[src/rtl/acc_stream_engine.sv]
// Stream-arithmetic engine: reduces a programmed number of operand pairs into
// one accumulator under SUM / MAC / GTCNT / MAXDIFF, with a start/busy/done sequencer.
module acc_stream_engine #(
  parameter int WIDTH = 16,
  parameter int CNT_W = 8,
  parameter int ACC_W = 40
) (
  input  logic             clk,
  input  logic             rst,
  input  logic             start,
  input  logic [1:0]       mode,
  input  logic [CNT_W-1:0] count,
  input  logic             in_valid,
  output logic             in_ready,
  input  logic [WIDTH-1:0] a,
  input  logic [WIDTH-1:0] b,
  output logic             busy,
  output logic             done,
  output logic [ACC_W-1:0] result,
  output logic             ovf
);

  localparam int TW = 2 * WIDTH;

  typedef enum logic [1:0] {IDLE, RUN, DRAIN, DONE} state_t;
  typedef enum logic [1:0] {M_SUM = 2'b00, M_MAC = 2'b01, M_GTCNT = 2'b10, M_MAXDIFF = 2'b11} mode_t;

  state_t           state, state_nx;
  mode_t            mode_q;
  logic [CNT_W-1:0] count_q;
  logic [CNT_W-1:0] accepted;
  logic             s1_valid;
  logic [TW-1:0]    s1_term;
  logic [TW-1:0]    term;
  logic [ACC_W-1:0] acc;
  logic [ACC_W-1:0] acc_nx;
  logic             carry;
  logic [ACC_W:0]   sum_wide;
  logic             ovf_q;
  logic             accept;
  logic             start_ok;

  assign accept   = in_ready & in_valid;
  assign start_ok = (state == IDLE) & start;
  assign result   = acc;
  assign ovf      = ovf_q;

  always_comb begin
    state_nx = state;
    in_ready = 1'b0;
    busy     = 1'b0;
    done     = 1'b0;
    unique case (state)
      IDLE: begin
        if (start) state_nx = (count == '0) ? DONE : RUN;
      end
      RUN: begin
        busy     = 1'b1;
        in_ready = (accepted < count_q);
        if (in_ready && in_valid && (accepted == count_q - CNT_W'(1))) state_nx = DRAIN;
      end
      DRAIN: begin
        // Only stage 1 can hold work here and it retires into acc this cycle.
        busy     = 1'b1;
        state_nx = DONE;
      end
      DONE: begin
        busy     = 1'b1;
        done     = 1'b1;
        state_nx = IDLE;
      end
      default: state_nx = IDLE;
    endcase
  end

  always_comb begin
    term = '0;
    unique case (mode_q)
      M_SUM:     term = TW'(a) + TW'(b);
      M_MAC:     term = TW'(a) * TW'(b);
      M_GTCNT:   term = TW'(a > b);
      M_MAXDIFF: term = (a > b) ? TW'(a - b) : TW'(b - a);
      default:   term = '0;
    endcase
  end

  always_comb begin
    sum_wide = {1'b0, acc} + (ACC_W + 1)'(s1_term);
    acc_nx   = sum_wide[ACC_W-1:0];
    carry    = sum_wide[ACC_W];
    if (mode_q == M_MAXDIFF) begin
      acc_nx = (ACC_W'(s1_term) > acc) ? ACC_W'(s1_term) : acc;
      carry  = 1'b0;
    end
  end

  always_ff @(posedge clk) begin
    if (rst) begin
      state    <= IDLE;
      mode_q   <= M_SUM;
      count_q  <= '0;
      accepted <= '0;
      s1_valid <= 1'b0;
      s1_term  <= '0;
      acc      <= '0;
      ovf_q    <= 1'b0;
    end else begin
      state <= state_nx;
      if (start_ok) begin
        mode_q   <= mode_t'(mode);
        count_q  <= count;
        accepted <= '0;
        s1_valid <= 1'b0;
        acc      <= '0;
        ovf_q    <= 1'b0;
      end else begin
        s1_valid <= accept;
        if (accept) begin
          s1_term  <= term;
          accepted <= accepted + CNT_W'(1);
        end
        if (s1_valid) begin
          acc   <= acc_nx;
          ovf_q <= ovf_q | carry;
        end
      end
    end
  end

endmodule

[config.mk]
export PLATFORM = ihp-sg13g2
export DESIGN_NAME = acc_stream_engine
export DESIGN_NICKNAME = d
export VERILOG_FILES = /design/src/rtl/acc_stream_engine.sv
export SDC_FILE = /design/constraint.sdc
export NUM_CORES = 1
export LEC_CHECK = 0
export BUFFER_PORTS_ARGS = -buffer_cell sg13g2_buf_2
export CAP_MARGIN = 20
export CORE_AREA = 20 20 272 275
export DETAILED_ROUTE_END_ITERATION = 8
export DIE_AREA = 0 0 292 295
export GPL_ROUTABILITY_DRIVEN = 0
export PLACE_DENSITY_LB_ADDON = 0.3
export RECOVER_POWER = 50
export SYNTH_ARGS = -nofsm -noshare
export SYNTH_HDL_FRONTEND = slang
export SYNTH_SLANG_ARGS = --single-unit
[constraint.sdc]
create_clock -name clk -period 3.95 [get_ports clk]
set_input_delay 0.395 -clock clk [delete_from_list [all_inputs] [get_ports clk]]
set_output_delay 0.395 -clock clk [all_outputs]
set_load 0.05 [all_outputs]
==> out/results.ini, run 1 <==
[route]
drt_first_iter_violations=1830
number_of_antenna_violating_nets_in_the_routed_design=0
dr_total_vias=25500
drtPass1Iterations=5
route.detailed.vias_per_inst=6.13
wl_per_cell_um=21.1
detail_route.drc_violations=0
totalWireLength_um=87900

[flow_run]
maxCapViolCount=0

[timing]
timing.fmax_ghz=0.254
tightest_slew_ps=535
rsz0062_at_grt=yes
setup_violations=0
max_fanout_violation_count=1
maxSlewViolCount=0
holdWs_ps=277
fin_crit_sh=0.997
final_min_period_ps=3940
aggregate_negative_setup_slack_ps=0
timing.max_slew.rel_slack=0.787
final.setup.worst_slack_ps=12.9
timing.final.hold_violations=0
clock-skew-final_ps=9.24

[floorplan]
die_area_um2=86100
rows=66
tap_cells=0
io_count=90
core_area_um2=62700
start_util=0.599
fp.dieH_um=295
floorplan.die.width_um=292

[cts]
clkSinkCount=94
cts_tree=done
clock_path_buffers=2
h-tree-depth=4
clkSlewWorstSetupHoldPaths_ps=30
cts_root_buffer=sg13g2_buf_8
cts-buffers-inserted=17
clock_latency_at_the_later_pin_of_the_worst_skew_pair_ps=300

[power_and_ir_drop]
pwr-share-comb=0.788
p_clk_frac=0.084
power.switching_fraction=0.457
power.ir.vdd_worst_mv=11.1
power.internal_uw=5740
power.static_leakage_uw=1.42
net_sw_power_uw=4830
sequentialPowerShare=0.128
powerDensity_nw_per_um2=239

[critical_path]
crit_fanout=8
crit_path_frequent_cell=sg13g2_o21ai_1
path_class=input pin to register
cp_capture_type=register
critPathArrivalTime_ps=4110
cpMaxStageDelayCell=sg13g2_xor2_1
cp-start-kind=input pin
timing.critical_path.max_delay_family=compound AO/OA/AOI/OAI gates
max_stage_delay_ps=200
worst-path-buf-inv=9
crit_required_ps=4120

[placement]
numPortBuffers=89
place_inst=4037
pre_cts_slack_ps=-274
hpwl_um=72100

[run_status]
outcome=finished, violations left
failed_checks=fanout limit

[logic_synthesis]
ys_dominant_reg_cell=sg13g2_dfrbpq_1
netlist_top_cells_area=sg13g2_xnor2_1 (13%), sg13g2_dfrbpq_1 (12%), sg13g2_nand2_1 (10%)
synth_top_cell_by_area=sg13g2_xnor2_1
yosysWarnings=1
synth_top_cell_area_share=0.133
ys_types=38
synthesis_stage_register_bit_count=94
cell_area_after_synthesis_um2=37600
synth_area_per_cell_um2=11.1
syn-instance-count=3404
yosysSeqAreaShare=0.122
synthTopCellsByCount=sg13g2_nand2_1 (525), sg13g2_o21ai_1 (345), sg13g2_xnor2_1 (344)
yosysMostFrequentCell=sg13g2_nand2_1

[final_layout]
syn2layout_area_growth_pct=17.6
finalNonFillerCells=4164
finish.net_count=4210
drive_gt1_frac=0.0624
antennaDiodeCount=0

[global_routing]
first_global_vias=22600
globalRoute.totalOverflow=0
track_usage=0.126
grt_start_max_net_pins=17
antenna_violations_before_repair=0
grt_pass1_wl_um=135000

[hold_path]
path_class_of_the_lowest_slack_min_delay_path=input pin to register

## state kept, by name, indices dropped and copies added (netlist names)
register,cells
result,40
s1_term,32
accepted,8
count_q,8
mode_q,2
state,2
ovf,1
s1_valid,1
## layer usage
metal   global-route usage  wire (µm)
Metal5                   0         72
Metal4             0.00946       8500
Metal3               0.178      34600
Metal2               0.336      44700
## worst min-delay path, stage by stage
cell and delay (ps):
sg13g2_buf_2 60, sg13g2_nand2_1 30, sg13g2_a21oi_1 50
## repair_timing
action	in CTS	in global routing
resized for setup	0	147
setup buffers	0	109
hold buffers	0	0
hold endpoints to repair	0	0
endpoints found under the setup margin	0	33
## cells in the final DEF (no fill, tap or decap), types with 50 or more instances in the layout
cell type,count
sg13g2_a22oi_1,103
sg13g2_and2_1,109
sg13g2_o21ai_1,345
sg13g2_dfrbpq_1,94
sg13g2_xor2_1,155
sg13g2_inv_1,137
sg13g2_nand2b_1,70
sg13g2_nand2_1,509
sg13g2_buf_8,50
sg13g2_a221oi_1,60
sg13g2_buf_1,823
sg13g2_tiehi,94
sg13g2_buf_2,99
sg13g2_nor3_1,61
sg13g2_or2_1,81
sg13g2_nor2_1,320
sg13g2_xnor2_1,344
sg13g2_nand3_1,88
sg13g2_a21o_1,84
sg13g2_a21oi_1,213
## final cells by class
class                   instances  area, µm²
clock inverters                 2       10.9
repair buffers               1001       8680
inverters                     135        735
fillers                      3198      18500
multi-input cells            2821      28800
clock buffers                  17        749
flip-flops and latches         94       4600
tie cells                      94        682
## through the flow
step / total power (µW) / area (µm²) / utilization
after global placement: 8720 / 41800 / 0.666
after detailed placement: 9040 / 41800 / 0.666
after CTS: 9960 / 42600 / 0.678
final: 10600 / 44200 / 0.705
after floorplan: 6760 / 38300 / -
after global routing: 11400 / 44200 / 0.705
## final timing paths
| kind | from | end | slack [ps] | depth (start not counted) |
|---|---|---|---|---|
| worst max register to register | s1_term[0] | result[39] | 140 | 25 |
| worst max-delay path | b[8] | s1_term[29] | 10 | 32 |
| worst min register to register | s1_term[12] | s1_term[12] | 310 | 2 |
| worst min-delay path | count[5] | count_q[5] | 280 | 3 |
## power groups by stage
stage / combinational, µW / sequential [µW] / clock [µW]
6_report: 8330 / 1360 / 892
5_1_grt: 9090 / 1360 / 937
4_1_cts: 7700 / 1350 / 904
3_5_place_dp: 7670 / 1370 / 0
3_3_place_gp: 7360 / 1360 / 0
2_1_floorplan: 5420 / 1350 / 0
## kinds of logic after synthesis
group	after synthesis	synth area share
xor+xnor	499	0.193
flops	94	0.122
other cells	1	0.000193
buf+inv	488	0.120
compound gates	829	0.222
simple gates	1446	0.320
mux	47	0.0227
No activity file was read; power rests on OpenSTA's default activity.
==> run 2: changes to the inputs <==
--- a/config.mk
+++ b/config.mk
@@ -5,11 +5,12 @@
 export SDC_FILE = /design/constraint.sdc
 export NUM_CORES = 1
 export LEC_CHECK = 0
+export ABC_AREA = 1
 export BUFFER_PORTS_ARGS = -buffer_cell sg13g2_buf_2
 export CAP_MARGIN = 20
-export CORE_AREA = 20 20 272 275
+export CORE_AREA = 20 20 254 257
 export DETAILED_ROUTE_END_ITERATION = 8
-export DIE_AREA = 0 0 292 295
+export DIE_AREA = 0 0 274 277
 export GPL_ROUTABILITY_DRIVEN = 0
 export PLACE_DENSITY_LB_ADDON = 0.3
 export RECOVER_POWER = 50
==> run 2 against run 1 <==
Effect of this change: the run still ends with fanout limit unresolved; first-iteration DRC count decreased by 31%; worst hold slack got worse by 6.0 ps; clock skew increased by 2.3 ps; register-to-register slack improved by 160 ps; clock power about the same; sequential power grew 3%; final cell count decreased by 20%; die area down 12%; critical path type unchanged; critical endpoint is now s1_term[31]; highest routed layer unchanged.
==> out/results.ini, run 2 <==
[logic_synthesis]
synth_top_cell_area_share=0.143  ; was 0.133
cell_area_after_synthesis_um2=32300  ; was 37600 µm²
netlist_top_cells_area=sg13g2_dfrbpq_1 (14%), sg13g2_nand2_1 (13%), sg13g2_xnor2_1 (10%)  ; was sg13g2_xnor2_1 (13%), sg13g2_dfrbpq_1 (12%), sg13g2_nand2_1 (10%)
yosysSeqAreaShare=0.143  ; was 0.122
synthTopCellsByCount=sg13g2_nand2_1 (581), sg13g2_inv_1 (399), sg13g2_nor2_1 (309)  ; was sg13g2_nand2_1 (525), sg13g2_o21ai_1 (345), sg13g2_xnor2_1 (344)
ys_types=37  ; was 38
synth_area_per_cell_um2=10.5  ; was 11.1 µm²
ys_dominant_reg_cell=sg13g2_dfrbpq_1  ; unchanged
yosysMostFrequentCell=sg13g2_nand2_1  ; unchanged
yosysWarnings=1  ; unchanged
synthesis_stage_register_bit_count=94  ; unchanged
syn-instance-count=3084  ; was 3404
synth_top_cell_by_area=sg13g2_dfrbpq_1  ; was sg13g2_xnor2_1

[floorplan]
die_area_um2=75900  ; was 86100 µm²
core_area_um2=53900  ; was 62700 µm²
tap_cells=0  ; unchanged
fp.dieH_um=277  ; was 295 µm
io_count=90  ; unchanged
start_util=0.599  ; about the same
floorplan.die.width_um=274  ; was 292 µm
rows=61  ; was 66

[cts]
cts-buffers-inserted=17  ; unchanged
clkSinkCount=94  ; unchanged
clock_latency_at_the_later_pin_of_the_worst_skew_pair_ps=300  ; about the same
h-tree-depth=4  ; unchanged
clock_path_buffers=2  ; unchanged
cts_tree=done  ; unchanged
cts.hold.buffers_added=0  ; unchanged
cts_root_buffer=sg13g2_buf_8  ; unchanged
clkSlewWorstSetupHoldPaths_ps=30  ; about the same

[power_and_ir_drop]
powerDensity_nw_per_um2=248  ; was 239 nW/µm²
power.static_leakage_uw=1.36  ; was 1.42 µW
power.ir.vdd_worst_mv=16.5  ; was 11.1 mV

[hold_path]
path_class_of_the_lowest_slack_min_delay_path=input pin to register  ; unchanged

[global_routing]
grt_pass1_wl_um=109000  ; was 135000 µm
globalRoute.totalOverflow=0  ; unchanged
track_usage=0.115  ; was 0.126
first_global_vias=18300  ; was 22.6k
grt_start_max_net_pins=17  ; unchanged
antenna_violations_before_repair=0  ; unchanged

[final_layout]
most_frequent_cells_in_the_layout=sg13g2_nand2_1 (580), sg13g2_inv_1 (402), sg13g2_nor2_1 (308)  ; was sg13g2_buf_1 (823), sg13g2_nand2_1 (509), sg13g2_o21ai_1 (345)
finalInstanceArea_um2=34100  ; was 44200 µm²
multi_input_comb_area_um2=23500  ; was 28800 µm²
syn2layout_area_growth_pct=5.49  ; was 17.6%
antennaDiodeCount=0  ; unchanged
finish.net_count=3374  ; was 4210
fillerInstances=3143  ; was 3198
most_common_cell_after_layout_fill_and_taps_aside=sg13g2_nand2_1  ; was sg13g2_buf_1
register_area_um2=4610  ; was 4600 µm²
largest_register_ff_count=40  ; unchanged
drive_gt1_frac=0.0673  ; was 0.0624

[critical_path]
path_class=input pin to register  ; unchanged
critPathArrivalTime_ps=3900  ; was 4110 ps
cp-start-kind=input pin  ; unchanged
cpMaxStageDelayCell=sg13g2_xor2_1  ; unchanged
crit_required_ps=4120  ; about the same
max_stage_delay_ps=180  ; was 200 ps
cp_capture_type=register  ; unchanged
crit_fanout=8  ; unchanged
crit_path_frequent_cell=sg13g2_xnor2_1  ; was sg13g2_o21ai_1

[route]
metal2Wirelength_um=34700  ; was 44700 µm
wl_metal4_um=4340  ; was 8500 µm
detail_route.drc_violations=0  ; unchanged
dr_total_vias=19500  ; was 25.5k
wl_per_cell_um=20.4  ; was 21.1 µm
route.detailed.vias_per_inst=5.87  ; was 6.13
totalWireLength_um=68000  ; was 87900 µm
routed-wl-metal3_um=29000  ; was 34600 µm
number_of_antenna_violating_nets_in_the_routed_design=0  ; unchanged
drt_first_iter_violations=1254  ; was 1830
drtPass1Iterations=5  ; unchanged

[placement]
detailed_place.area_um2=33100  ; was 41800 µm²
hpwl_um=58300  ; was 72100 µm
numPortBuffers=89  ; unchanged

[timing]
maxSlewViolCount=0  ; unchanged
timing.max_slew.rel_slack=0.827  ; was 0.787
max_fanout_violation_count=1  ; unchanged
tightest_slew_ps=434  ; was 535 ps
rsz0062_at_grt=yes  ; unchanged
aggregate_negative_setup_slack_ps=0  ; unchanged
fin_crit_sh=0.944  ; was 0.997
holdWs_ps=271  ; was 277 ps
timing.final.hold_violations=0  ; unchanged
final_min_period_ps=3730  ; was 3940 ps
clock-skew-final_ps=11.6  ; was 9.24 ps
setup_violations=0  ; unchanged
timing.fmax_ghz=0.268  ; was 0.254 GHz

[run_status]
failed_checks=fanout limit  ; unchanged
outcome=finished, violations left  ; unchanged

[flow_run]
maxCapViolCount=0  ; unchanged

[run 2: cell count changes after synthesis, moves of 45 or more]
cell,before,now
sg13g2_xor2_1,155,207
sg13g2_nand3_1,88,158
sg13g2_a21o_1,86,36
sg13g2_nand2_1,525,581
sg13g2_inv_1,135,399
sg13g2_a21oi_1,232,301
sg13g2_o21ai_1,345,182
sg13g2_and2_1,109,60
sg13g2_buf_1,243,69
sg13g2_a22oi_1,103,30
sg13g2_mux2_1,47,2
sg13g2_nand2_2,1,85
sg13g2_xnor2_1,344,229
sg13g2_or2_1,81,2
[run 2: power breakdown]
part / switching [µW] / total (µW) / internal (µW)
Clock: 281 / 889 / 607
Sequential: 36.0 / 1400 / 1360
Combinational: 3630 / 6180 / 2540
Total: 3950 / 8460 / 4510
[run 2: through the flow]
| stage | setup WS, ps | util | std cells | total power [µW] |
|---|---|---|---|---|
| floorplan | 528 | - | 3177 | 6440 |
| global placement | 128 | 0.614 | 3277 | 7180 |
| detailed placement | -52.9 | 0.614 | 3277 | 7390 |
| CTS | 255 | 0.628 | 3296 | 8300 |
| global route | -56.6 | 0.632 | 3328 | 9210 |
| finish | 223 | 0.632 | 3328 | 8460 |
[run 2: worst max-delay path, delay by kind of cell]
kind / cells / cell delay (ps)
compound gates: 2 / 160
xor+xnor: 12 / 1820
buf+inv: 2 / 270
simple gates: 15 / 1230
[run 2: routing by layer]
metal	up-vias	global-route usage	part of all wire
Metal1	10200	-	-
Metal5	-	0	0.00054
Metal3	709	0.177	0.43
Metal2	8655	0.293	0.51
Metal4	8	0.00290	0.064
[run 2: cells by family after synthesis]
kind of cell           count (synthesis)  share of synthesized area
buffers and inverters                562                      0.131
other                                  1                   0.000225
multiplexers                           2                    0.00112
AND/OR/NAND/NOR                     1402                      0.352
AO/OA/AOI/OAI                        587                      0.177
flip-flops                            94                      0.143
XOR/XNOR                             436                      0.196
[run 2: path summary, 6_finish.rpt]
check	start	endpoint	slack [ps]	depth (start not counted)
max	a[0]	s1_term[31]	220	31
min	mode[1]	mode_q[1]	270	3
max reg2reg	s1_term[0]	result[33]	300	44
min reg2reg	ovf	ovf	290	2
[run 2: cell type report]
cell class	instances	share of cell area
Multi-Input combinational cell	2427	0.689
Inverter	418	0.0682
Sequential cell	94	0.135
Clock inverter	2	0.000319
Clock buffer	17	0.0220
Timing Repair Buffer	276	0.0653
Tie cell	94	0.0200
[run 2: timing repair]
action                     CTS  global route
gates resized for setup      0            25
setup endpoints to repair    0            20
setup buffers                0            32
==> run 3: changes to the inputs <==
--- a/config.mk
+++ b/config.mk
@@ -8,9 +8,9 @@
 export ABC_AREA = 1
 export BUFFER_PORTS_ARGS = -buffer_cell sg13g2_buf_2
 export CAP_MARGIN = 20
-export CORE_AREA = 20 20 254 257
+export CORE_AREA = 20 20 276 279
 export DETAILED_ROUTE_END_ITERATION = 8
-export DIE_AREA = 0 0 274 277
+export DIE_AREA = 0 0 296 299
 export GPL_ROUTABILITY_DRIVEN = 0
 export PLACE_DENSITY_LB_ADDON = 0.3
 export RECOVER_POWER = 50
==> run 3 against run 2 <==
Effect of this change: the run still ends with fanout limit unresolved; non-clock buffer count grew 25; register-to-register slack gained 80 ps; final cell count increased by 0.75%; sequential power hardly changed; global-route usage fell by 1.6 points; worst setup slack gained 24 ps; utilization is 10 points lower; combinational power is 2% higher; clock-buffer cell count unchanged; critical path depth unchanged; sequential cell count is the same; critical path type unchanged.
==> out/results.ini, run 3 (same netlist as run 2, synthesis figures left out) <==
[floorplan]
rows=67  ; was 61
fp.dieH_um=299  ; was 277 µm
floorplan.die.width_um=296  ; was 274 µm
start_util=0.499  ; was 0.599
die_area_um2=88500  ; was 75900 µm²
io_count=90  ; unchanged
core_area_um2=64800  ; was 53900 µm²
tap_cells=0  ; unchanged

[placement]
hpwl_um=58000  ; was 58300 µm
detailed_place.area_um2=33100  ; about the same
numPortBuffers=89  ; unchanged

[timing]
fin_crit_sh=0.937  ; was 0.944
timing.max_slew.rel_slack=0.824  ; was 0.827
timing.final.hold_violations=0  ; unchanged
clock-skew-final_ps=9.49  ; was 11.6 ps
rsz0062_at_grt=yes  ; unchanged
tightest_slew_ps=442  ; was 434 ps
final_min_period_ps=3700  ; was 3730 ps
timing.fmax_ghz=0.270  ; was 0.268 GHz
maxSlewViolCount=0  ; unchanged
max_fanout_violation_count=1  ; unchanged
setup_violations=0  ; unchanged

[cts]
cts_tree=done  ; unchanged
cts.hold.buffers_added=0  ; unchanged
clkSinkCount=94  ; unchanged
cts-buffers-inserted=17  ; unchanged
cts_root_buffer=sg13g2_buf_8  ; unchanged
h-tree-depth=4  ; unchanged
clock_latency_at_the_later_pin_of_the_worst_skew_pair_ps=310  ; was 300 ps
clock_path_buffers=2  ; unchanged
clkSlewWorstSetupHoldPaths_ps=30  ; about the same

[critical_path]
cp_capture_type=register  ; unchanged
cpMaxStageDelayCell=sg13g2_xor2_1  ; unchanged
crit_fanout=8  ; unchanged
crit_required_ps=4130  ; was 4120 ps
path_class=input pin to register  ; unchanged
max_stage_delay_ps=180  ; about the same
cp-start-kind=input pin  ; unchanged
critPathArrivalTime_ps=3880  ; was 3900 ps

[route]
wl_per_cell_um=20.3  ; was 20.4 µm
number_of_antenna_violating_nets_in_the_routed_design=0  ; unchanged
drt_first_iter_violations=1113  ; was 1254
drtPass1Iterations=5  ; unchanged
dr_total_vias=19300  ; was 19.5k
route.detailed.vias_per_inst=5.77  ; was 5.87
totalWireLength_um=68100  ; was 68000 µm
detail_route.drc_violations=0  ; unchanged

[global_routing]
antenna_violations_before_repair=0  ; unchanged
track_usage=0.0995  ; was 0.115
grt_pass1_wl_um=110000  ; was 109000 µm
grt_start_max_net_pins=17  ; unchanged
first_global_vias=18500  ; was 18.3k
globalRoute.totalOverflow=0  ; unchanged

[final_layout]
drive_gt1_frac=0.0680  ; was 0.0673
final_core_utilization=0.529  ; was 0.632
most_frequent_cells_in_the_layout=sg13g2_nand2_1 (580), sg13g2_inv_1 (402), sg13g2_nor2_1 (309)  ; was sg13g2_nand2_1 (580), sg13g2_inv_1 (402), sg13g2_nor2_1 (308)
syn2layout_area_growth_pct=6.19  ; was 5.49%
antennaDiodeCount=0  ; unchanged
largest_register_ff_count=40  ; unchanged
finalInstanceArea_um2=34300  ; was 34100 µm²
finish.net_count=3399  ; was 3374
most_common_cell_after_layout_fill_and_taps_aside=sg13g2_nand2_1  ; unchanged

[power_and_ir_drop]
design_power_total_uw=8620  ; was 8460 µW
powerDensity_nw_per_um2=251  ; was 248 nW/µm²
power.static_leakage_uw=2.01  ; was 1.36 µW
power.ir.vdd_worst_mv=13.4  ; was 16.5 mV

[run_status]
outcome=finished, violations left  ; unchanged
failed_checks=fanout limit  ; unchanged

[hold_path]
path_class_of_the_lowest_slack_min_delay_path=input pin to register  ; unchanged

[flow_run]
maxCapViolCount=0  ; unchanged

run 3: cell count changes in the layout (fill, tap and decap cells not counted), sizes merged:
cell  delta
buf     +25
run 3: cell type report:
cell class / instances / area (µm²)
multi-input combinational: 2427 / 23500
clock buffer: 17 / 749
inverter: 418 / 2320
clock inverter: 2 / 10.9
tie: 94 / 682
sequential: 94 / 4610
fill: 4075 / 30500
timing repair buffer: 301 / 2440
run 3: metrics by stage:
stage	setup slack (ps)	hold slack (ps)	TNS (ps)	cells
CTS	271	247	0	3303
detailed placement	-45.3	294	-121	3284
global placement	46.3	291	0	3284
floorplan	528	280	0	3177
global route	-63.4	255	-206	3353
finish	247	262	0	3353
run 3: routing by layer:
layer	vias up	routed length, µm	track usage
Metal4	4	3150	0.00277
Metal5	-	32	0
Metal1	10200	-	-
Metal3	570	30700	0.163
Metal2	8562	34100	0.241
run 3: what timing repair did:
item                                    4_1_cts  5_1_grt
setup buffers                                 0       50
endpoints found under the setup margin        0       16
resized for setup                             0       31
run 3: final timing paths:
path	from	end	slack (ps)	depth (start not counted)
worst max register to register	result[1]	result[36]	380	46
worst max-delay path	b[6]	s1_term[31]	250	31
worst min-delay path	mode[1]	mode_q[1]	260	3
worst min register to register	ovf	ovf	300	2
run 3: critical path: cells and delay by family:
| family | cells | cell delay (ps) |
|---|---|---|
| AND/OR/NAND/NOR | 15 | 1190 |
| buffers and inverters | 3 | 370 |
| AO/OA/AOI/OAI | 4 | 460 |
| XOR/XNOR | 9 | 1460 |
run 3: where the power goes:
group | switching (µW) | internal, µW
logic | 3700 | 2630
clock network | 292 | 608
registers | 36.4 | 1360
